[src/rtl/mul32_sched_pkg.sv]
// Shared types and widths for the mul32 request scheduler.
`timescale 1ns/1ps
package mul32_sched_pkg;

    localparam int unsigned MUL_W  = 32;
    localparam int unsigned PROD_W = 64;

    typedef enum logic [2:0] {
        IDLE,
        ISSUE,
        GUARD,
        BUSY,
        RESP
    } state_e;

endpackage

[src/rtl/mul32_sched_rr_arbiter.sv]
// Combinational round-robin arbiter: scans from last+1 upward (mod N), first set bit wins.
`timescale 1ns/1ps
module rr_arbiter #(
    parameter int unsigned N   = 2,
    parameter int unsigned IDW = (N > 1) ? $clog2(N) : 1
) (
    input  logic [N-1:0]   req,
    input  logic [IDW-1:0] last,
    output logic [N-1:0]   gnt,
    output logic [IDW-1:0] gnt_idx,
    output logic           any
);

    always_comb begin
        int unsigned idx;
        gnt     = '0;
        gnt_idx = '0;
        any     = 1'b0;
        idx     = 0;
        for (int unsigned k = 1; k <= N; k++) begin
            idx = (int'(last) + k) % N;
            if (!any && req[idx]) begin
                any      = 1'b1;
                gnt[idx] = 1'b1;
                gnt_idx  = IDW'(idx);
            end
        end
    end

endmodule

[src/rtl/mul32_sched.sv]
// Round-robin scheduler sharing one mul32 datapath among N_REQ requesters,
// with operand latching, stale-done masking and a BUSY timeout.
`timescale 1ns/1ps
module mul32_sched
    import mul32_sched_pkg::*;
#(
    parameter int unsigned N_REQ   = 2,
    parameter int unsigned TIMEOUT = 64,
    localparam int unsigned IDW    = (N_REQ > 1) ? $clog2(N_REQ) : 1,
    localparam int unsigned TW     = $clog2(TIMEOUT + 1)
) (
    input  logic                   sys_clk,
    input  logic                   wb_rst_i,
    input  logic [N_REQ-1:0]       req_valid,
    output logic [N_REQ-1:0]       req_ready,
    input  logic [MUL_W*N_REQ-1:0] req_mc,
    input  logic [MUL_W*N_REQ-1:0] req_mp,
    output logic [N_REQ-1:0]       rsp_valid,
    output logic [PROD_W-1:0]      rsp_p,
    output logic                   rsp_err,
    output logic                   mul_start,
    output logic [MUL_W-1:0]       mul_mc,
    output logic [MUL_W-1:0]       mul_mp,
    input  logic [PROD_W-1:0]      mul_p,
    input  logic                   mul_done,
    output logic                   busy,
    output logic [IDW-1:0]         grant_id
);

    state_e              state_q, state_d;
    logic [IDW-1:0]      last_q;
    logic [IDW-1:0]      grant_id_q;
    logic [MUL_W-1:0]    mc_q, mp_q;
    logic                start_q;
    logic [TW-1:0]       tcnt_q;
    logic [PROD_W-1:0]   rsp_p_q;
    logic                rsp_err_q;
    logic [N_REQ-1:0]    rsp_valid_q;

    logic [N_REQ-1:0]    arb_gnt;
    logic [IDW-1:0]      arb_idx;
    logic                arb_any;
    logic                accept;
    logic                timeout;

    rr_arbiter #(
        .N   (N_REQ),
        .IDW (IDW)
    ) u_arb (
        .req     (req_valid),
        .last    (last_q),
        .gnt     (arb_gnt),
        .gnt_idx (arb_idx),
        .any     (arb_any)
    );

    always_comb begin
        state_d   = state_q;
        req_ready = '0;
        accept    = 1'b0;
        timeout   = (tcnt_q == TW'(TIMEOUT - 1));
        unique case (state_q)
            IDLE: begin
                if (arb_any) begin
                    req_ready = arb_gnt;
                    accept    = 1'b1;
                    state_d   = ISSUE;
                end
            end
            ISSUE: state_d = GUARD;
            // done is deliberately ignored here: it may still be high from the previous op
            GUARD: state_d = BUSY;
            BUSY: begin
                if (mul_done || timeout) begin
                    state_d = RESP;
                end
            end
            RESP:    state_d = IDLE;
            default: state_d = IDLE;
        endcase
    end

    always_ff @(posedge sys_clk or posedge wb_rst_i) begin
        if (wb_rst_i) begin
            state_q     <= IDLE;
            last_q      <= IDW'(N_REQ - 1);
            grant_id_q  <= '0;
            mc_q        <= '0;
            mp_q        <= '0;
            start_q     <= 1'b0;
            tcnt_q      <= '0;
            rsp_p_q     <= '0;
            rsp_err_q   <= 1'b0;
            rsp_valid_q <= '0;
        end else begin
            state_q     <= state_d;
            start_q     <= accept;
            rsp_valid_q <= '0;
            if (accept) begin
                mc_q       <= req_mc[arb_idx*MUL_W +: MUL_W];
                mp_q       <= req_mp[arb_idx*MUL_W +: MUL_W];
                grant_id_q <= arb_idx;
                last_q     <= arb_idx;
            end
            if (state_q == GUARD) begin
                tcnt_q <= '0;
            end else if (state_q == BUSY) begin
                tcnt_q <= tcnt_q + TW'(1);
            end
            if (state_q == BUSY) begin
                if (mul_done) begin
                    rsp_p_q   <= mul_p;
                    rsp_err_q <= 1'b0;
                end else if (timeout) begin
                    rsp_p_q   <= '0;
                    rsp_err_q <= 1'b1;
                end
            end
            if (state_d == RESP) begin
                rsp_valid_q <= N_REQ'(1) << grant_id_q;
            end
        end
    end

    assign rsp_valid = rsp_valid_q;
    assign rsp_p     = rsp_p_q;
    assign rsp_err   = rsp_err_q;
    assign mul_start = start_q;
    assign mul_mc    = mc_q;
    assign mul_mp    = mp_q;
    assign busy      = (state_q != IDLE);
    assign grant_id  = grant_id_q;

endmodule

[config.mk]
export PLATFORM = ihp-sg13g2
export DESIGN_NAME = mul32_sched
export DESIGN_NICKNAME = d
export VERILOG_FILES = /design/src/rtl/mul32_sched_pkg.sv /design/src/rtl/mul32_sched_rr_arbiter.sv /design/src/rtl/mul32_sched.sv
export SDC_FILE = /design/constraint.sdc
export NUM_CORES = 1
export LEC_CHECK = 0
export BUFFER_PORTS_ARGS = -buffer_cell sg13g2_buf_4
export CORE_AREA = 20 20 181 184
export DETAILED_ROUTE_END_ITERATION = 6
export DIE_AREA = 0 0 201 204
export GPL_TIMING_DRIVEN = 0
export HOLD_SLACK_MARGIN = 0.03
export PLACE_DENSITY = 0.79
export SYNTH_ARGS = -nofsm -noshare
export SYNTH_HDL_FRONTEND = slang
export SYNTH_SLANG_ARGS = --single-unit
[constraint.sdc]
create_clock -name sys_clk -period 6.3 [get_ports sys_clk]
set_clock_uncertainty 0.2 [all_clocks]
set_input_delay 0 -clock sys_clk [delete_from_list [all_inputs] [get_ports sys_clk]]
set_output_delay 0 -clock sys_clk [all_outputs]
set_load 0.1 [all_outputs]
==> Word-level counts from Yosys, hierarchy flattened <==
Cells that the tools add are included.
{ "op_classes": {"addsub": 3, "n_mul": 0, "n_div": 0, "n_lt_le_gt_ge": 4, "eq_ne": 5, "n_shift": 3, "mux": 28, "n_bitwise": 1, "reduce_logical": 10} }
{ "op_table": {"columns": ["cell", "count"], "rows": [
  ["two-way mux 64 bit", 2],
  ["variable part select 64 x 7 -> 32 bit", 2],
  ["two-way mux 1 bit", 14],
  ["two-way mux 7 bit", 2],
  ["case mux 3 bit (4 select lines)", 1],
  ["two-way mux 2 bit", 5],
  ["adder 7 x 1 -> 7 bit (second input constant)", 1],
  ["equality test 7 x 6 -> 1 bit (second input constant)", 1],
  ["equality test 3 x 2 -> 1 bit (second input constant)", 2],
  ["two-way mux 3 bit", 2],
  ["less-than comparator 1 x 2 -> 1 bit (second input constant)", 2],
  ["nonzero test 2 bit", 2],
  ["equality test 3 x 1 -> 1 bit (second input constant)", 1],
  ["equality test 3 bit (second input constant)", 1],
  ["logical AND 1 bit", 3],
  ["zero test 3 bit", 1],
  ["nonzero test 3 bit", 1],
  ["adder 1 bit (second input constant)", 2],
  ["demux 1 bit (select 1 bit)", 2],
  [">= comparator 1 bit (second input constant)", 2],
  ["bitwise OR 2 bit", 1],
  ["AND reduction 2 bit", 1],
  ["left shift 1 x 1 -> 2 bit (first input constant)", 1],
  ["zero test 1 bit", 1],
  ["logical OR 1 bit", 1]
]} }
{ "word_totals": {"register_bits": 144, "latchBits": 0, "ram_bits": 0, "rom_bits": 0, "inputBits": 197, "out_inout_bits": 136, "elab_cells": 64, "memories": 0} }

==> Logic depth before layout (Yosys ltp) <==
Gate-level depths: netlist of the first run.
{ "depth": {"depth_word": 11, "depth_mapped": 8, "ltp_nobuf": 5} }

==> Hierarchy <==
Synthesis of the first run repeated with hierarchy kept, for this count alone.
{ "unflattened": {"cells_unflattened": 710, "hier_area_um2": 11913.4} }
{ "modules_own_cells": {"columns": ["mod", "instances", "cells_each", "area_per_inst_um2", "seq_area_each_um2"], "rows": [
  ["mul32_sched", 1, 704, 11864.4, 7054.4],
  ["rr_arbiter", 1, 6, 49.0, 0.0]
]} }

==> Worst setup path after synthesis of the first run <==
OpenSTA, ideal clock, no wires.
{ "synth_path": {"path_type": "reg-to-reg", "startpoint": "register state_q[0]", "endpoint": "register mp_q[10] (netlist: mul_mp[10])", "setup_ns": 0.128, "arrival_time_ns": 1.015, "required_time_ns": 5.972, "setup_slack_ns": 4.957, "path_stages_with_launch": 8, "n_path_buf": 3, "synth_period_minus_slack_ns": 1.343, "cell_sequence": "dfrbpq_1 buf_4 nor3_2 and3_1 buf_2 buf_2 a22oi_1 o21ai_1"} }
{ "synth_between": {"elab_chain_cells": 2} }
{ "synth_rtl": {"columns": ["element", "line_no", "rtl"], "rows": [
  ["start: declaration", "mul32_sched.sv:30", "state_e state_q, state_d;"],
  ["start signal: assignment", "mul32_sched.sv:96", "state_q <= state_d;"],
  ["zero test 3 bit", "mul32_sched.sv:62", "unique case (state_q)"],
  ["two-way mux 1 bit", "mul32_sched.sv:62", null],
  ["end signal: assignment", "mul32_sched.sv:101", "mp_q <= req_mp[arb_idx*MUL_W +: MUL_W];"],
  ["end: declaration", "mul32_sched.sv:33", "logic [MUL_W-1:0] mc_q, mp_q;"]
]} }
No other way between the ends.
A chain may end at the register's enable or synchronous reset.

==> Worst setup path after layout of the first run <==
{ "layout_path": {"startpoint": "register state_q[0]", "endpoint": "register mp_q[19] (netlist: mul_mp[19])"} }
Same word-level chain as after synthesis.

==> results of run 1 <==
[kinds of logic after synthesis]
group                  count (synthesis)  share of synthesized area (%)
AOI/OAI and AO/OA                    199                           16.9
buffers and inverters                166                           12.1
DFF                                  144                           61.8
and+or+nand+nor                       99                           6.99
muxes                                 14                           2.23
[timing repair]
item                                   CTS  global route
endpoints found under the hold margin  136            53
hold buffers                           218           126
gates resized for setup                  0             0
setup buffers                            0             0
[where the power goes]
part / total (mW) / switching [mW] / internal (mW)
Combinational: 3.19 / 2.09 / 1.10
Clock: 1.14 / 0.378 / 0.761
Sequential: 2.03 / 0.205 / 1.83
Total: 6.36 / 2.67 / 3.69
[state kept, by name, indices dropped and copies added (netlist names)]
| signal | flops |
|---|---|
| state_q | 3 |
| mul_mc | 32 |
| rsp_valid | 2 |
| rsp_err | 1 |
| tcnt_q | 7 |
| grant_id | 1 |
| last_q | 1 |
| mul_mp | 32 |
| rsp_p | 64 |
| mul_start | 1 |
[worst max-delay path: cells and delay by family (launching register included)]
kind                   cells  cell delay, ps
AO/OA/AOI/OAI              2             230
AND/OR/NAND/NOR            2             440
buffers and inverters      8            1750
flip-flops                 1             180
[layer usage]
metal	global-route usage [%]	part of all wire [%]
Metal4	1.67	14
Metal5	0	0.095
Metal3	18.3	34
Metal2	42.0	52
[synthesized netlist by cell type]
master	number	share of area, %
inv_2	2	0.13
nand3b_1	1	0.11
a21o_1	6	0.67
and2_1	1	0.079
nand4_1	2	0.19
o21ai_1	132	10
dfrbpq_1	144	62
mux2_1	14	2.2
a22oi_1	57	5.4
and4_1	1	0.13
or2_2	1	0.095
nor3_1	4	0.32
nor3_2	2	0.29
nor2_2	2	0.19
and3_1	2	0.22
nand2b_1	2	0.16
buf_4	2	0.25
nor2b_1	1	0.079
inv_1	124	5.9
a21oi_1	4	0.32
buf_8	7	1.4
buf_1	2	0.13
buf_2	22	1.7
inv_4	1	0.095
buf_16	6	2.4
nor2_1	3	0.19
nand3_1	3	0.24
nand2_1	74	4.7
[layout make-up]
| class | count | area (sq um) |
|---|---|---|
| timing repair buffer | 734 | 10900 |
| clock inverter | 16 | 87.1 |
| buffer | 39 | 680 |
| clock buffer | 49 | 1500 |
| inverter | 127 | 700 |
| fill | 465 | 1660 |
| sequential | 144 | 7050 |
| multi-input combinational | 312 | 2980 |
[worst paths after layout]
kind,slack [ps],from,end,cells after the start
hold / removal,20,req_mp[28],mul_mp[28],4
setup / recovery,3380,state_q[0],mul_mp[19],12
max in group asynchronous,5210,wb_rst_i,mul_mp[14],6
setup reg to reg,3380,state_q[0],mul_mp[19],12
hold reg to reg,100,rsp_p[58],rsp_p[58],2
min in group asynchronous,30,wb_rst_i,mul_start,4
[metrics by stage]
step                util (%)  area (sq um)
CTS                     85.4         21800
global route            93.5         23900
floorplan                  -         11400
detailed placement      65.3         16700
global placement        63.6         16200
finish                  93.5         23900
==> results.sh, run 1 <==
export IMPL_synthDistinctLibCells=28
export IMPL_crit_fanout=8
export IMPL_num_rows=42
export IMPL_final_setup_tns_ps=0
export IMPL_crit_type="flop to flop"
export IMPL_fin_cells=1421
export IMPL_syn_area_per_cell_sq_um=18.4
export IMPL_synth_fp_nets=819
export IMPL_layout_common_cells="dlygate4sd3_1 (344), buf_4 (334), dfrbpq_1 (144)"
export IMPL_die_w_um=201
export IMPL_holdWs_ps=23.7
export IMPL_tapCellCount=0
export IMPL_worst_endpoint_required_ps=6350
export IMPL_totalWireLength_um=56900
export IMPL_hold_viol=0
export IMPL_rsz0062_at_grt="false"
export IMPL_cp_arrival_ps=2970
export IMPL_final_common_cell="dlygate4sd3_1"
export IMPL_area_delta_synth_final_pct=109
export IMPL_worst_setup_path_end_kind="flop"
export IMPL_antenna_found_initial=0
export IMPL_port_buffers=332
export IMPL_drc=0
export IMPL_min_path_type="input port to flop"
export IMPL_metal3_length_um=19100
export IMPL_setup_violations=0
export IMPL_htreeDepth=5
export IMPL_cts_sinks=144
export IMPL_period_share_pct=46.3
export IMPL_vias=9170
export IMPL_grt_overflow_total=0
export IMPL_die_height_um=204
export IMPL_leakagePower_nw=474
export IMPL_finalPower_mw=6.36
export IMPL_slowest_delay_ps=450
export IMPL_worst_pin_slew_ps=418
export IMPL_grt_max_degree=17
export IMPL_dp_slack_ps=4220
export IMPL_cts_root_buf="buf_8"
export IMPL_ys_seq_area_share_pct=61.8
export IMPL_grt_pass1_wl_um=66100
export IMPL_grt_pass1_vias=7587
export IMPL_hpwl_um=27900
export IMPL_synth_area_sq_um=11400
export IMPL_clkTransAtPathRegs_ps=30
export IMPL_finalMaxSlewViolations=0
export IMPL_synth_seq_cells=144
export IMPL_first_pass_iters=5
export IMPL_relSlewSlack_pct=83.3
export IMPL_layout_drive_gt1_share_pct=30.0
export IMPL_ys_warn_count=1
export IMPL_drt_iter0_markers=934
export IMPL_syn_inst=622
export IMPL_antenna_left=0
export IMPL_insertion_delay_ps=370
export IMPL_cts_buffers=49
export IMPL_wl_per_cell_um=40.1
export IMPL_violations="fanout limit"
export IMPL_grt_usage_pct=14.9
export IMPL_drv_fanout=1
export IMPL_powerDensity_nw_per_um2=267
export IMPL_diodes=0
export IMPL_wl_metal2_um=29800
export IMPL_setup_ws_ps=3380
export IMPL_place_gp_congestion=0.587
export IMPL_fmax_mhz=343
export IMPL_min_period_ps=2920
export IMPL_setup_worst_path_start_class="flop"
export IMPL_finalNetCount=1604
export IMPL_place_inst=1012
export IMPL_die_area_sq_um=41000
export IMPL_path_cells="buf_4, nor3_2, and3_1, buf_2, buf_8, buf_1, buf_8, buf_1, a22oi_1, dlygate4sd3_1, o21ai_1, dlygate4sd3_1"
export IMPL_start_util_pct=44.7
export IMPL_status="finished with violations"
export IMPL_drv_cap=0
export IMPL_routed_wl_metal4_um=8040
export IMPL_clk_path_buf_depth=3
export IMPL_core_area_sq_um=25500
export IMPL_io_pins=333
export IMPL_slowest_stage="dlygate4sd3_1"
export IMPL_cts_tree="done"
export IMPL_peakVddDrop_mv=3.97
export IMPL_viasPerCell=6.45
No activity file was read; power rests on OpenSTA's default activity.
==> run 2, diff against run 1 <==
Settings changed: CORE_AREA 20 20 181 184 to 20 20 184 187, DIE_AREA 0 0 201 204 to 0 0 204 207, PLACE_DENSITY 0.79 to 0.8.
Clock period 6.3 ns to 2.4 ns, I/O delays scaled along.
==> run 2 against run 1 <==
Compared with the run above:
- the run ends with fanout limit, setup timing unresolved
- worst hold slack improved by 13 ps
- sequential power rose to 2.6 times the previous value
- flip-flop and latch count did not move
- cell count rose by 0.70%
- critical endpoint is now mul_mp[23]
- largest power group unchanged
==> results.sh, run 2 (synthesis gave the netlist of run 1 again) <==
export IMPL_status="finished with violations"
export IMPL_violations="fanout limit, setup timing"
export IMPL_slowest_delay_ps=420
export IMPL_multi_input_area_sq_um=2980
export IMPL_drt_iter0_markers=945
export IMPL_layout_common_cells="dlygate4sd3_1 (354), buf_4 (335), dfrbpq_1 (144)"
export IMPL_setup_ws_ps=-9.99
export IMPL_worst_setup_path_end_kind="flop"
export IMPL_sw_frac_of_total_pct=41.9
export IMPL_diodes=0
export IMPL_min_period_ps=2410
export IMPL_drv_cap=0
export IMPL_clock_power_share_pct=18.0
export IMPL_setup_worst_path_start_class="flop"
export IMPL_final_core_util_pct=90.4
export IMPL_regArea_sq_um=7050
export IMPL_leakagePower_nw=524
export IMPL_place_gp_congestion=0.595
export IMPL_n_fill_cell=604
export IMPL_path_cells="buf_4, nor3_2, and3_1, buf_2, buf_8, buf_1, buf_8, a22oi_1, dlygate4sd3_1, o21ai_1, dlygate4sd3_1"
export IMPL_port_buffers=332
export IMPL_path_delay_family="buffers and inverters"
export IMPL_crit_type="flop to flop"
export IMPL_die_height_um=207
export IMPL_worst_endpoint_required_ps=2450
export IMPL_peakVddDrop_mv=9.69
export IMPL_wl_per_cell_um=39.7
export IMPL_path_buf_inv=7
export IMPL_area_delta_synth_final_pct=111
export IMPL_final_common_cell="dlygate4sd3_1"
export IMPL_first_pass_iters=5
export IMPL_slowest_stage="dlygate4sd3_1"
export IMPL_holdWs_ps=36.2
export IMPL_totalWireLength_um=56800
export IMPL_insertion_delay_ps=370
export IMPL_finalNetCount=1614
export IMPL_die_w_um=204
export IMPL_largest_register_ffs=64
export IMPL_p_sw_mw=6.97
export IMPL_cts_buffers=49
export IMPL_internal_power_mw=9.68
export IMPL_setup_violations=1
export IMPL_htreeDepth=5
export IMPL_hpwl_um=27700
export IMPL_viasPerCell=6.30
export IMPL_grt_pass1_wl_um=65000
export IMPL_grt_max_degree=17
export IMPL_cp_arrival_ps=2460
export IMPL_drv_fanout=1
export IMPL_cts_root_buf="buf_8"
export IMPL_tapCellCount=0
export IMPL_cts_sinks=144
export IMPL_grt_pass1_vias=7667
export IMPL_antenna_left=0
export IMPL_layout_drive_gt1_share_pct=30.1
export IMPL_period_share_pct=100
export IMPL_io_pins=333
export IMPL_clkTransAtPathRegs_ps=30
export IMPL_grt_usage_pct=14.1
export IMPL_finalMaxSlewViolations=0
export IMPL_crit_fanout=8
export IMPL_relSlewSlack_pct=83.1
export IMPL_worst_pin_slew_ps=423
export IMPL_start_util_pct=42.9
export IMPL_powerDensity_nw_per_um2=692
export IMPL_vias=9016
export IMPL_min_path_type="input port to flop"
export IMPL_num_rows=43
export IMPL_die_area_sq_um=42200
export IMPL_core_area_sq_um=26600
export IMPL_clk_path_buf_depth=3
export IMPL_p_comb_share_pct=49.9
export IMPL_hold_viol=0
export IMPL_seqPwrFrac_pct=32.1
export IMPL_drc=0
export IMPL_grt_overflow_total=0
export IMPL_fmax_mhz=415
export IMPL_cts_tree="done"
export IMPL_antenna_found_initial=0
[run 2: through the flow]
stage	setup TNS [ps]	instance area (sq um)	total power, mW	setup WS, ps	std cells
6_report	-9.99	24000	16.6	-9.99	1431
3_3_place_gp	0	16200	11.9	146	954
3_5_place_dp	0	16700	12.0	375	1012
2_1_floorplan	0	11400	9.97	738	622
5_1_grt	-501	24000	17.0	-66.2	1431
4_1_cts	0	21800	15.5	61.5	1296
[run 2: per-layer routing]
| metal | GRT usage [%] | wire length, um | vias up |
|---|---|---|---|
| Metal5 | 0 | 105 | - |
| Metal4 | 2.01 | 7160 | 15 |
| Metal3 | 18.2 | 19200 | 727 |
| Metal2 | 39.1 | 30300 | 4502 |
| Metal1 | - | - | 3772 |
[run 2: path summary, 6_finish.rpt]
| path | startpoint | endpoint | slack (ps) | cells past startpoint |
|---|---|---|---|---|
| max | state_q[0] | mul_mp[23] | -10 | 11 |
| min | req_mc[16] | mul_mc[16] | 40 | 4 |
| max reg2reg | state_q[0] | mul_mp[23] | -10 | 11 |
| min reg2reg | rsp_p[42] | rsp_p[42] | 100 | 2 |
| max in group asynchronous | wb_rst_i | rsp_p[12] | 1080 | 6 |
| min in group asynchronous | wb_rst_i | tcnt_q[0] | 270 | 4 |
[run 2: timing repair]
action	CTS	global route
resized for setup	0	5
hold buffers	219	135
endpoints found under the hold margin	141	61
endpoints found under the setup margin	0	5
setup buffers	0	0
[run 2: power groups by stage]
stage	combinational (mW)	sequential [mW]	clock, mW
after floorplan	1.33	8.64	0
after global placement	6.68	5.19	0
after detailed placement	6.84	5.20	0
after CTS	7.37	5.20	2.89
after global routing	8.55	5.39	3.09
final	8.31	5.34	3.00
[run 2: layout make-up]
cell class              count  share of cell area (%)
repair buffers            744                    45.9
flip-flops and latches    144                    29.3
multi-input cells         312                    12.4
clock buffers              49                    6.26
inverters                 127                    2.92
plain buffers              39                    2.83
clock inverters            16                   0.362
[run 2: worst min-delay path, cell delays in order]
cell	delay [ps]
buf_4	60
a22oi_1	70
dlygate4sd3_1	380
o21ai_1	50
